`config.mk`:
```
export PLATFORM = ihp-sg13g2
export DESIGN_NAME = multipit_flat
export DESIGN_NICKNAME = d
export VERILOG_FILES = /design/src/rtl/multipit_if.sv /design/src/rtl/multipit.sv /design/src/flat_wrapper.sv
export SDC_FILE = /design/constraint.sdc
export NUM_CORES = 1
export LEC_CHECK = 0
export BUFFER_PORTS_ARGS = -buffer_cell sg13g2_buf_2
export CORE_MARGIN = 20
export CORE_UTILIZATION = 55
export CTS_CLUSTER_SIZE = 8
export DETAILED_ROUTE_END_ITERATION = 6
export MAX_ROUTING_LAYER = Metal4
export PLACE_DENSITY_LB_ADDON = 0.12
export SLEW_MARGIN = 5
export SYNTH_ARGS = -nofsm -noshare
export SYNTH_HDL_FRONTEND = slang
export SYNTH_SLANG_ARGS = --single-unit
```
`constraint.sdc`:
```
create_clock -name clk -period 3.4 [get_ports clk]
set_input_delay 0.51 -clock clk [delete_from_list [all_inputs] [get_ports clk]]
set_output_delay 0.51 -clock clk [all_outputs]
set_load 0.01 [all_outputs]
```
`src/rtl/multipit_if.sv`:
```
// Configuration, interrupt and readback signals of the multi-channel interval timer.
// The timer side uses the slave modport and the controlling side uses the master modport.
interface multipit_if #(
    parameter int N_CH  = 4,
    parameter int CNT_W = 16,
    parameter int DIV_W = 8
);
    localparam int CH_W = (N_CH > 1) ? $clog2(N_CH) : 1;

    logic              cfg_we;
    logic [CH_W-1:0]   cfg_ch;
    logic [CNT_W-1:0]  cfg_reload;
    logic              cfg_enable;
    logic              cfg_repeat;
    logic              cfg_div_en;
    logic [DIV_W-1:0]  prescale;
    logic [N_CH-1:0]   irq_mask;
    logic [N_CH-1:0]   irq_clr;
    logic [CH_W-1:0]   rd_ch;
    logic [CNT_W-1:0]  rd_count;
    logic [N_CH-1:0]   running;
    logic [N_CH-1:0]   irq_pulse;
    logic [N_CH-1:0]   irq_status;
    logic              interrupting;

    modport master (
        output cfg_we, cfg_ch, cfg_reload, cfg_enable, cfg_repeat, cfg_div_en,
        output prescale, irq_mask, irq_clr, rd_ch,
        input  rd_count, running, irq_pulse, irq_status, interrupting
    );

    modport slave (
        input  cfg_we, cfg_ch, cfg_reload, cfg_enable, cfg_repeat, cfg_div_en,
        input  prescale, irq_mask, irq_clr, rd_ch,
        output rd_count, running, irq_pulse, irq_status, interrupting
    );
endinterface

```
`src/rtl/multipit.sv`:
```
// Multi-channel programmable interval timer: N_CH down-counters sharing one prescaler,
// each with a one-shot/repeat mode, a one-cycle expiry pulse and a sticky status flag.
module multipit #(
    parameter int N_CH  = 4,
    parameter int CNT_W = 16,
    parameter int DIV_W = 8
) (
    input  logic      clk,
    input  logic      rst_n,
    multipit_if.slave bus
);
    localparam int CH_W = (N_CH > 1) ? $clog2(N_CH) : 1;

    logic [DIV_W-1:0] presc_cnt;
    logic             tick;

    logic [CNT_W-1:0] count_q  [N_CH];
    logic [CNT_W-1:0] reload_q [N_CH];
    logic [N_CH-1:0]  run_q;
    logic [N_CH-1:0]  rep_q;
    logic [N_CH-1:0]  div_q;
    logic [N_CH-1:0]  pulse_q;
    logic [N_CH-1:0]  status_q;

    logic [N_CH-1:0]  wr_sel;
    logic [N_CH-1:0]  step;
    logic [N_CH-1:0]  expire;
    logic [CNT_W-1:0] rd_val;

    // A prescale lowered below the current count still produces a tick and wraps at once.
    assign tick = (presc_cnt >= bus.prescale);

    // NOTE: state registers use non-blocking assignments so every flop samples pre-edge values.
    always_ff @(posedge clk or negedge rst_n) begin
        if (!rst_n) begin
            presc_cnt <= '0;
        end else if (tick) begin
            presc_cnt <= '0;
        end else begin
            presc_cnt <= presc_cnt + DIV_W'(1);
        end
    end

    // NOTE: every signal written here gets a default first, so no latch can be inferred.
    always_comb begin
        wr_sel = '0;
        step   = '0;
        expire = '0;
        for (int c = 0; c < N_CH; c++) begin
            wr_sel[c] = bus.cfg_we && (bus.cfg_ch == CH_W'(c));
            step[c]   = run_q[c] && (!div_q[c] || tick);
            // A write in the same cycle cancels the expiry entirely.
            expire[c] = step[c] && (count_q[c] == CNT_W'(1)) && !wr_sel[c];
        end
    end

    // NOTE: the counter and reload arrays are small register files and are reset explicitly,
    // because readback must show 0 right after reset.
    always_ff @(posedge clk or negedge rst_n) begin
        if (!rst_n) begin
            for (int c = 0; c < N_CH; c++) begin
                count_q[c]  <= '0;
                reload_q[c] <= '0;
            end
            run_q    <= '0;
            rep_q    <= '0;
            div_q    <= '0;
            pulse_q  <= '0;
            status_q <= '0;
        end else begin
            for (int c = 0; c < N_CH; c++) begin
                if (wr_sel[c]) begin
                    count_q[c]  <= bus.cfg_reload;
                    reload_q[c] <= bus.cfg_reload;
                    rep_q[c]    <= bus.cfg_repeat;
                    div_q[c]    <= bus.cfg_div_en;
                    run_q[c]    <= bus.cfg_enable && (bus.cfg_reload != '0);
                end else if (expire[c]) begin
                    if (rep_q[c]) begin
                        count_q[c] <= reload_q[c];
                    end else begin
                        count_q[c] <= '0;
                        run_q[c]   <= 1'b0;
                    end
                end else if (step[c]) begin
                    count_q[c] <= count_q[c] - CNT_W'(1);
                end
            end
            pulse_q  <= expire;
            // Set has priority over a same-cycle write-1-to-clear.
            status_q <= (status_q & ~bus.irq_clr) | expire;
        end
    end

    // Out-of-range channel indices match no entry and read back as 0.
    always_comb begin
        rd_val = '0;
        for (int c = 0; c < N_CH; c++) begin
            if (bus.rd_ch == CH_W'(c)) begin
                rd_val = count_q[c];
            end
        end
    end

    assign bus.rd_count     = rd_val;
    assign bus.running      = run_q;
    assign bus.irq_pulse    = pulse_q;
    assign bus.irq_status   = status_q;
    assign bus.interrupting = |(status_q & bus.irq_mask);
endmodule

```
`src/flat_wrapper.sv`:
```
// flat-port wrapper written by rule: the top's interface ports become plain ports
module multipit_flat 
#(
    parameter int N_CH  = 4,
    parameter int CNT_W = 16,
    parameter int DIV_W = 8
)
  (clk, rst_n, bus_cfg_we, bus_cfg_ch, bus_cfg_reload, bus_cfg_enable, bus_cfg_repeat, bus_cfg_div_en, bus_prescale, bus_irq_mask, bus_irq_clr, bus_rd_ch, bus_rd_count, bus_running, bus_irq_pulse, bus_irq_status, bus_interrupting);
  multipit_if #(.N_CH(N_CH), .CNT_W(CNT_W), .DIV_W(DIV_W)) bus_i ();
  input  logic clk;
  input  logic rst_n;
  input wire logic [$bits(bus_i.cfg_we)-1:0] bus_cfg_we;
  input wire logic [$bits(bus_i.cfg_ch)-1:0] bus_cfg_ch;
  input wire logic [$bits(bus_i.cfg_reload)-1:0] bus_cfg_reload;
  input wire logic [$bits(bus_i.cfg_enable)-1:0] bus_cfg_enable;
  input wire logic [$bits(bus_i.cfg_repeat)-1:0] bus_cfg_repeat;
  input wire logic [$bits(bus_i.cfg_div_en)-1:0] bus_cfg_div_en;
  input wire logic [$bits(bus_i.prescale)-1:0] bus_prescale;
  input wire logic [$bits(bus_i.irq_mask)-1:0] bus_irq_mask;
  input wire logic [$bits(bus_i.irq_clr)-1:0] bus_irq_clr;
  input wire logic [$bits(bus_i.rd_ch)-1:0] bus_rd_ch;
  output wire logic [$bits(bus_i.rd_count)-1:0] bus_rd_count;
  output wire logic [$bits(bus_i.running)-1:0] bus_running;
  output wire logic [$bits(bus_i.irq_pulse)-1:0] bus_irq_pulse;
  output wire logic [$bits(bus_i.irq_status)-1:0] bus_irq_status;
  output wire logic [$bits(bus_i.interrupting)-1:0] bus_interrupting;
  assign bus_i.cfg_we = bus_cfg_we;
  assign bus_i.cfg_ch = bus_cfg_ch;
  assign bus_i.cfg_reload = bus_cfg_reload;
  assign bus_i.cfg_enable = bus_cfg_enable;
  assign bus_i.cfg_repeat = bus_cfg_repeat;
  assign bus_i.cfg_div_en = bus_cfg_div_en;
  assign bus_i.prescale = bus_prescale;
  assign bus_i.irq_mask = bus_irq_mask;
  assign bus_i.irq_clr = bus_irq_clr;
  assign bus_i.rd_ch = bus_rd_ch;
  assign bus_rd_count = bus_i.rd_count;
  assign bus_running = bus_i.running;
  assign bus_irq_pulse = bus_i.irq_pulse;
  assign bus_irq_status = bus_i.irq_status;
  assign bus_interrupting = bus_i.interrupting;
  multipit #(.N_CH(N_CH), .CNT_W(CNT_W), .DIV_W(DIV_W)) u_core (.clk(clk), .rst_n(rst_n), .bus(bus_i));
endmodule
```
==> metrics.yaml, run 1 <==
run_status:
  status: "finished with violations"
  violations: "fanout limit"
grt:
  grt_overflow_total: 0
  antenna_found_initial: 0
  grt_pass1_vias: 7711
  grt_pass1_wl_mm: 54.6
  grt_max_degree: 17
  grt_util_all_layers_pct: 14.7
timing:
  setup_viol: 0
  slew_headroom_pct: 73.0
  layout_min_cycle_time_ps: 2050
  drv_slew: 0
  finalHoldViolations: 0
  finalWorstSetupSlack_ps: 1350
  finalCritPeriodShare_pct: 60.3
  tightestPinTransition_ps: 676
  drv_fanout: 1
  rsz0062_at_grt: "no"
  max_freq_mhz: 488
  finClkSkew_ps: 8.04
  fin_setup_tns_ps: 0
logic_synthesis:
  synth_compound_area_share_pct: 14.8
  synth_top_area_share_pct: 46.7
  yosysWarningCount: 1
  synth-seq-cells: 156
  synth_comb_area_leader: "simple AND/OR/NAND/NOR gates"
  syn-instance-count: 980
  syn_avg_cell_area_um2: 16.7
  yosys-top-cells-count: "dfrbpq_1, o21ai_1, nand2_1"
  synth_nets: 1022
  synth_area_um2: 16400
  synth-simple-area-share_pct: 19.1
  synth-xor-area-share_pct: 1.77
  synth.area.mux_share_pct: 8.49
  synth-main-ff-cell: "dfrbpq_1"
  synth_most_common_cell: "dfrbpq_1"
  yosysSeqAreaShare_pct: 46.7
  synth_top_cell_by_area: "dfrbpq_1"
  ys_top_cells_by_area: "dfrbpq_1, o21ai_1, nand2_1"
  synthDistinctLibCells: 38
clocking:
  cts.clk_slew.worst_paths_ps: 30
  cts_buffer_depth: 3
  cts_tree: "built"
  hold_buffers: 0
  h-tree-depth: 5
  cts-resized-gates: 0
  cts_made_buffers: 49
  cts-root-buf: "buf_8"
  cts_setup_buffers: 0
  insertion_delay_ps: 370
  cts_num_sinks: 156
job:
  max_cap_viol_count: 0
detailed_routing:
  dr.max_layer_used: "Metal4"
  via_per_inst: 6.89
  metal2_length_mm: 17.3
  wire_per_inst_um: 32.4
  drt_iter0_drc: 455
  drcViolationCount: 0
  ant_nets: 0
  metal3_length_mm: 16.5
  dr.pass1.iters: 5
  via_count: 7519
  wl_mm: 35.4
  wl_metal4_mm: 1.59
power_and_ir_drop:
  p_sw_uw: 1650
  p_clk_share_pct: 30.0
  seq_power_share_pct: 51.6
  power.leakage_uw: 0.777
  p_sw_share_pct: 24.5
  ir_drop_v: 0.00337
  p_total_uw: 6740
  powerDensity_nw_per_um2: 374
  internal_power_uw: 5090
  p_comb_share_pct: 18.4
floorplan:
  die-area_um2: 45200
  coreArea_um2: 28700
  io_pins: 71
  initial_core_util_pct: 57.1
  row_count: 44
  die_h_um: 213
  die_w_um: 213
  taps: 0
setup_path:
  worstRegToRegCells: 8
  crit_path_end: "u_core.count_q[45]$_DFFE_PN0P_"
  crit_arrival_ps: 2300
  startpoint: "u_core.presc_cnt[2]$_DFF_PN0_"
  r2r-end: "u_core.count_q[45]$_DFFE_PN0P_"
  cp-end-kind: "register"
  required_ps: 3650
  r2r_slack_ps: 1350
  cp-start-kind: "register"
  worst-setup-path-type: "register to register"
  critPathMaxFanout: 8
  worstReg2RegStart: "u_core.presc_cnt[2]$_DFF_PN0_"
place:
  dp.cells: 1039
  port_buffers: 70
  gp_congestion: 0.661
  place_hpwl_mm: 27.1
  place_ws_ps: 1000
finish:
  post-route-util_pct: 62.8
  finalNetCount: 1132
  antenna_cells: 0
  synthToLayoutAreaGrowth_pct: 9.94
  finalNonFillerCells: 1092
  drive_gt1_share_pct: 13.5
hold_path:
  hold_class: "register to register"
==> worst min-delay path by stage <==
stage	from	endpoint	cells after the start
after floorplan	u_core.reload_q[6]$_DFFE_PN0P_	u_core.reload_q[6]$_DFFE_PN0P_	2
after global placement	u_core.reload_q[6]$_DFFE_PN0P_	u_core.reload_q[6]$_DFFE_PN0P_	2
after detailed placement	u_core.reload_q[54]$_DFFE_PN0P_	u_core.reload_q[54]$_DFFE_PN0P_	2
after CTS	u_core.reload_q[54]$_DFFE_PN0P_	u_core.reload_q[54]$_DFFE_PN0P_	2
after global routing	bus_irq_clr[3]	u_core.bus.irq_status[3]$_DFF_PN0_	3
final	u_core.reload_q[54]$_DFFE_PN0P_	u_core.reload_q[54]$_DFFE_PN0P_	2
==> placed cells by master, fill, tap and decap left out <==
cell and n:
buf_8 33, a22oi_1 13, buf_2 72, nand2b_2 1, xor2_1 15, nor2b_2 1
nand3_1 40, nand4_1 12, nor3_1 22, buf_1 81, nor4_1 13, nand2_1 110
nor3_2 9, nand2b_1 26, a21o_2 4, a221oi_1 13, nor2b_1 17, a21oi_2 4
and3_1 5, and4_1 5, inv_1 68, or4_1 3, a21o_1 27, and2_1 19
nand3b_1 6, mux2_1 43, nor4_2 6, or2_1 4, nand2_2 1, mux4_1 16
a21oi_1 50, nor2_1 44, xnor2_1 5, dfrbpq_1 156, or3_1 1, buf_16 16
o21ai_1 131
==> metrics by stage <==
| stage | hold slack [ps] | instance area (um2) |
|---|---|---|
| after floorplan | 262 | 16400 |
| after global placement | 275 | 16500 |
| after detailed placement | 288 | 16500 |
| after CTS | 296 | 18000 |
| after global routing | 301 | 18000 |
| final | 288 | 18000 |
==> layer usage <==
metal   global-route usage (%)  up-vias
Metal5                       -        -
Metal3                    17.7      204
Metal4                   0.464        0
Metal2                    25.0     3560
Metal1                       -     3755
==> critical path: stages (launching register included) <==
cell      delay (ps)
dfrbpq_1         210
xor2_1           120
a221oi_1         100
a221oi_1         210
o21ai_1          450
and2_1           250
buf_1            250
mux2_1           220
mux2_1           110
==> cell families after synthesis <==
logic type      Yosys count
simple gates            345
compound gates          242
buf+inv                 158
flops                   156
mux                      59
xor+xnor                 20
==> flip-flops by register name, summed over array words and instances, names as in the netlist <==
| register | flops |
|---|---|
| u_core.count_q | 64 |
| u_core.reload_q | 64 |
| u_core.presc_cnt | 8 |
| u_core.bus.irq_pulse | 4 |
| u_core.bus.irq_status | 4 |
| u_core.bus.running | 4 |
| u_core.div_q | 4 |
| u_core.rep_q | 4 |
==> cell type report <==
class                   instances  area (um2)
clock buffers                  49        1500
flip-flops and latches        156        7640
inverters                      64         348
repair buffers                153        1240
clock inverters                 4        21.8
multi-input cells             666        7250
fillers                      1460       10700
==> power groups by stage <==
stage	Sequential [uW]	Combinational (uW)	Clock, uW
after floorplan	3280	1130	0
after global placement	3490	1200	0
after detailed placement	3490	1220	0
after CTS	3480	1230	2030
after global routing	3530	1380	2120
final	3480	1240	2020
No activity file was read; power rests on OpenSTA's default activity.
==> inputs of run 2 (changes only) <==
==> constraint.sdc (replaced) <==
create_clock -name clk -period 1.7 [get_ports clk]
set_input_delay 0.255 -clock clk [delete_from_list [all_inputs] [get_ports clk]]
set_output_delay 0.255 -clock clk [all_outputs]
set_load 0.01 [all_outputs]
==> run 2 against run 1 <==
The flow still finishes with violations (fanout limit); maximum frequency is 27% higher; hold slack worse by 210 ps; setup slack worse by 1300 ps; die area stayed put; total power is 100% higher; register-to-register slack worse by 1300 ps; clock-buffer cell count stayed put; non-clock buffer count is 60 higher; first-iteration DRC count is 27% lower; largest power group unchanged.
==> metrics.yaml, run 2 (synthesized netlist as in run 1, its figures left out) <==
run_status:
  status: "finished with violations"
  violations: "fanout limit"
timing:
  finalCritPeriodShare_pct: 95.2
  slew_headroom_pct: 84.8
  rsz0062_at_grt: "no"
  tightestPinTransition_ps: 381
  setup_viol: 0
  finalHoldViolations: 0
  max_freq_mhz: 618
  drv_slew: 0
  drv_fanout: 1
  fin_setup_tns_ps: 0
  finClkSkew_ps: 7.64
  layout_min_cycle_time_ps: 1620
grt:
  grt_max_degree: 17
  antenna_found_initial: 0
  grt_util_all_layers_pct: 15.0
  grt_pass1_vias: 7835
  grt_overflow_total: 0
  grt_pass1_wl_mm: 55.3
clocking:
  h-tree-depth: 5
  cts-root-buf: "buf_8"
  cts_tree: "built"
  cts_made_buffers: 49
  cts.clk_slew.worst_paths_ps: 30
  hold_buffers: 0
  cts_buffer_depth: 3
  cts_num_sinks: 156
  insertion_delay_ps: 370
place:
  gp_congestion: 0.656
  place_hpwl_mm: 28.1
  port_buffers: 70
job:
  max_cap_viol_count: 0
detailed_routing:
  via_per_inst: 6.61
  wl_mm: 36.3
  wire_per_inst_um: 31.5
  ant_nets: 0
  drt_iter0_drc: 332
  dr.pass1.iters: 4
  via_count: 7619
  drcViolationCount: 0
finish:
  drive_gt1_share_pct: 15.3
  fillers: 1474
  layout_common_cells: "dfrbpq_1, o21ai_1, buf_1"
  antenna_cells: 0
  top_regs: "u_core.count_q (64), u_core.reload_q (64), u_core.presc_cnt (8)"
  synthToLayoutAreaGrowth_pct: 13.5
  mostFrequentLayoutCell: "dfrbpq_1"
  finalNetCount: 1192
floorplan:
  row_count: 44
  die_h_um: 213
  die_w_um: 213
  io_pins: 71
  coreArea_um2: 28700
  taps: 0
  initial_core_util_pct: 57.1
  die-area_um2: 45200
setup_path:
  required_ps: 1940
  worst-setup-path-type: "register to register"
  cp-end-kind: "register"
  critPathMaxFanout: 6
  cp-start-kind: "register"
  crit_arrival_ps: 1860
power_and_ir_drop:
  power.leakage_uw: 0.744
  ir_drop_v: 0.00979
  powerDensity_nw_per_um2: 737
  p_total_uw: 13700
hold_path:
  hold_class: "primary input to register"
run 2: path summary, 6_finish.rpt:
kind	from	end	slack (ps)	cells past startpoint
worst max-delay path	u_core.count_q[14]$_DFFE_PN0P_	u_core.count_q[15]$_DFFE_PN0P_	80	8
worst min-delay path	bus_cfg_div_en	u_core.div_q[0]$_DFFE_PN0P_	80	3
worst max register to register	u_core.count_q[14]$_DFFE_PN0P_	u_core.count_q[15]$_DFFE_PN0P_	80	8
worst min register to register	u_core.reload_q[54]$_DFFE_PN0P_	u_core.reload_q[54]$_DFFE_PN0P_	290	2
max in group asynchronous	rst_n	u_core.reload_q[28]$_DFFE_PN0P_	990	3
min in group asynchronous	rst_n	u_core.count_q[62]$_DFFE_PN0P_	160	1
run 2: area by class of cell:
| class | instances | area, um2 | share of cell area, % |
|---|---|---|---|
| clock buffers | 49 | 1500 | 8.09 |
| multi-input cells | 666 | 7250 | 39.0 |
| repair buffers | 213 | 1830 | 9.85 |
| inverters | 64 | 348 | 1.87 |
| flip-flops and latches | 156 | 7640 | 41.1 |
| clock inverters | 4 | 21.8 | 0.117 |
run 2: repair_timing:
item / in CTS / in global routing
endpoints found under the setup margin: 0 / 1
resized for setup: 0 / 1
setup buffers: 0 / 1
run 2: worst max-delay path, cell delays in order, from the launching register on:
cell	delay, ps
dfrbpq_1	230
nor4_1	340
and2_1	220
and4_1	200
buf_1	180
a22oi_1	100
nor2b_1	80
o21ai_1	70
o21ai_1	80
run 2: routing by layer:
layer   routed length, um  part of all wire (%)  track usage [%]
Metal3              17200                    47             18.3
Metal5                  0                     0                -
Metal2              17800                    49             25.8
Metal4               1300                   3.6                0
run 2: where the power goes:
part / total [uW] / internal (uW) / switching, uW
combinational: 2780 / 1330 / 1450
sequential: 6860 / 6190 / 673
clock: 4060 / 2800 / 1260
total: 13700 / 10300 / 3390
run 2: through the flow:
step	cell area (um2)	setup WS, ps	hold slack (ps)	std cells	utilization, %
2_1_floorplan	16400	217	262	980	-
3_3_place_gp	17100	66.1	274	1098	59.5
3_5_place_dp	17100	34.1	277	1098	59.5
4_1_cts	18600	121	53.3	1151	64.8
5_1_grt	18600	4.02	58.9	1152	64.9
6_report	18600	81.9	76.7	1152	64.9
==> inputs of run 3 (changes only) <==
--- a/config.mk
+++ b/config.mk
@@ -11,7 +11,7 @@
 export CTS_CLUSTER_SIZE = 8
 export DETAILED_ROUTE_END_ITERATION = 6
 export MAX_ROUTING_LAYER = Metal4
-export PLACE_DENSITY_LB_ADDON = 0.12
+export PLACE_DENSITY = 0.89
 export SLEW_MARGIN = 5
 export SYNTH_ARGS = -nofsm -noshare
 export SYNTH_HDL_FRONTEND = slang
==> run 3 against run 2 <==
The run still ends with fanout limit unresolved; combinational power barely moved; final area down 0.48%; hold slack improved by 6.6 ps; clock power barely moved; largest cell class unchanged; highest routed layer unchanged.
==> metrics.yaml, run 3 (synthesized netlist as in run 1, its figures left out) <==
grt:
  grt_overflow_total: 0
  grt_use_metal3_pct: 16.7
  antenna_found_initial: 0
  grt_pass1_wl_mm: 56.3
  grt-busiest-layer: "Metal2"
  grt_max_degree: 17
  metal4_usage_pct: 1.08
  gr-usage-metal2_pct: 26.7
  grt_util_all_layers_pct: 15.0
  grt_pass1_vias: 7981
floorplan:
  die_w_um: 213
  io_pins: 71
  taps: 0
  die-area_um2: 45200
  coreArea_um2: 28700
  row_count: 44
  initial_core_util_pct: 57.1
  die_h_um: 213
job:
  max_cap_viol_count: 0
setup_path:
  r2r_slack_ps: 20
  crit_family: "compound AO/OA/AOI/OAI gates"
  max_stage_delay_ps: 220
  r2r-end: "u_core.count_q[19]$_DFFE_PN0P_"
  worst-setup-path-type: "register to register"
  crit_path_end: "u_core.count_q[19]$_DFFE_PN0P_"
  cp.depth: 10
  required_ps: 1960
  startpoint: "u_core.presc_cnt[5]$_DFF_PN0_"
  crit_arrival_ps: 1940
  cp-start-kind: "register"
  critPathMostFrequentCell: "a221oi_1"
  cp-end-kind: "register"
  critPathMaxFanout: 8
  worstReg2RegStart: "u_core.presc_cnt[5]$_DFF_PN0_"
  worstRegToRegCells: 10
  cp_cell_sequence: "nand2b_2, a221oi_1, buf_2, nor4_1, a221oi_1, buf_4, buf_1, o21ai_1, a21oi_1, a21o_1"
  worst_path_max_delay_cell: "dfrbpq_1"
  cp_num_buf_inv: 3
finish:
  finalNetCount: 1181
  layout_common_cells: "dfrbpq_1, o21ai_1, nand2_1"
  synthToLayoutAreaGrowth_pct: 13.0
  drive_gt1_share_pct: 14.9
  mostFrequentLayoutCell: "dfrbpq_1"
  fillers: 1310
  antenna_cells: 0
  finalNonFillerCells: 1141
  top_regs: "u_core.count_q (64), u_core.reload_q (64), u_core.presc_cnt (8)"
timing:
  finClkSkew_ps: 6.40
  finalWorstSetupSlack_ps: 23.0
  max_freq_mhz: 596
  drv_fanout: 1
  setup_viol: 0
  drv_slew: 0
  tightestPinTransition_ps: 328
  slew_headroom_pct: 86.9
  finalHoldViolations: 0
  finalCritPeriodShare_pct: 98.6
  layout_min_cycle_time_ps: 1680
clocking:
  cts_num_sinks: 156
  cts.clk_slew.worst_paths_ps: 30
  h-tree-depth: 5
  cts_made_buffers: 49
  cts_buffer_depth: 3
  cts_tree: "built"
  insertion_delay_ps: 370
  hold_buffers: 0
  cts-root-buf: "buf_8"
place:
  place_ws_ps: -73.4
  dp.cells: 1085
  gp_congestion: 0.686
  place_hpwl_mm: 27.0
  port_buffers: 70
run_status:
  status: "finished with violations"
  violations: "fanout limit"
detailed_routing:
  drt_iter0_drc: 662
  wire_per_inst_um: 32.3
  via_per_inst: 7.24
  ant_nets: 0
  dr.pass1.iters: 5
  via_count: 8256
  wl_mm: 36.9
  drcViolationCount: 0
power_and_ir_drop:
  internal_power_uw: 10300
  power.leakage_uw: 0.781
  p_sw_share_pct: 25.2
  powerDensity_nw_per_um2: 743
  ir_drop_v: 0.00996
  seq_power_share_pct: 50.3
  p_comb_share_pct: 20.2
  p_sw_uw: 3460
  p_clk_share_pct: 29.6
hold_path:
  hold_class: "primary input to register"
## run 3: layout make-up
| cell class | instances | area [um2] | share of cell area (%) |
|---|---|---|---|
| Clock inverter | 4 | 21.8 | 0.118 |
| Sequential cell | 156 | 7640 | 41.3 |
| Clock buffer | 49 | 1500 | 8.13 |
| Inverter | 64 | 348 | 1.88 |
| Timing Repair Buffer | 202 | 1730 | 9.34 |
| Multi-Input combinational cell | 666 | 7260 | 39.2 |
## run 3: routing by layer
layer / wire [um] / vias to the layer above
Metal1: - / 3843
Metal3: 16100 / 540
Metal4: 3680 / 0
Metal2: 17200 / 3873
Metal5: 0 / -
## run 3: power by group through the flow
stage	Combinational [uW]	Clock [uW]	Sequential, uW
floorplan	2260	0	6560
global placement	2540	0	6890
detailed placement	2650	0	6910
CTS	2710	4070	6890
global route	3000	4250	6990
finish	2770	4070	6910
## run 3: tightest hold or removal path, stage by stage
cell,delay [ps]
buf_2,50
nand2b_1,70
nand2b_1,50
## run 3: what timing repair did
action	4_1_cts	5_1_grt
gates resized for setup	0	3
setup buffers	0	3
endpoints found under the setup margin	0	46
## run 3: worst min-delay path by stage
stage | from | endpoint | slack, ps | cells past startpoint
final | bus_irq_clr[2] | u_core.bus.irq_status[2]$_DFF_PN0_ | 80 | 3
after detailed placement | u_core.reload_q[6]$_DFFE_PN0P_ | u_core.reload_q[6]$_DFFE_PN0P_ | 280 | 2
after CTS | bus_irq_clr[0] | u_core.bus.irq_status[0]$_DFF_PN0_ | 50 | 3
after global placement | u_core.reload_q[6]$_DFFE_PN0P_ | u_core.reload_q[6]$_DFFE_PN0P_ | 270 | 2
after floorplan | u_core.reload_q[6]$_DFFE_PN0P_ | u_core.reload_q[6]$_DFFE_PN0P_ | 260 | 2
after global routing | bus_irq_clr[1] | u_core.bus.irq_status[1]$_DFF_PN0_ | 70 | 3
## run 3: stage by stage
stage | setup TNS, ps | utilization, % | total power [uW] | hold WS [ps] | instance area [um2]
after floorplan | 0 | - | 8820 | 262 | 16400
after global placement | 0 | 59.1 | 9430 | 271 | 16900
after detailed placement | -210 | 59.1 | 9560 | 282 | 16900
after CTS | 0 | 64.4 | 13700 | 53.7 | 18500
after global routing | -33.4 | 64.6 | 14200 | 70.2 | 18500
final | 0 | 64.6 | 13800 | 83.3 | 18500
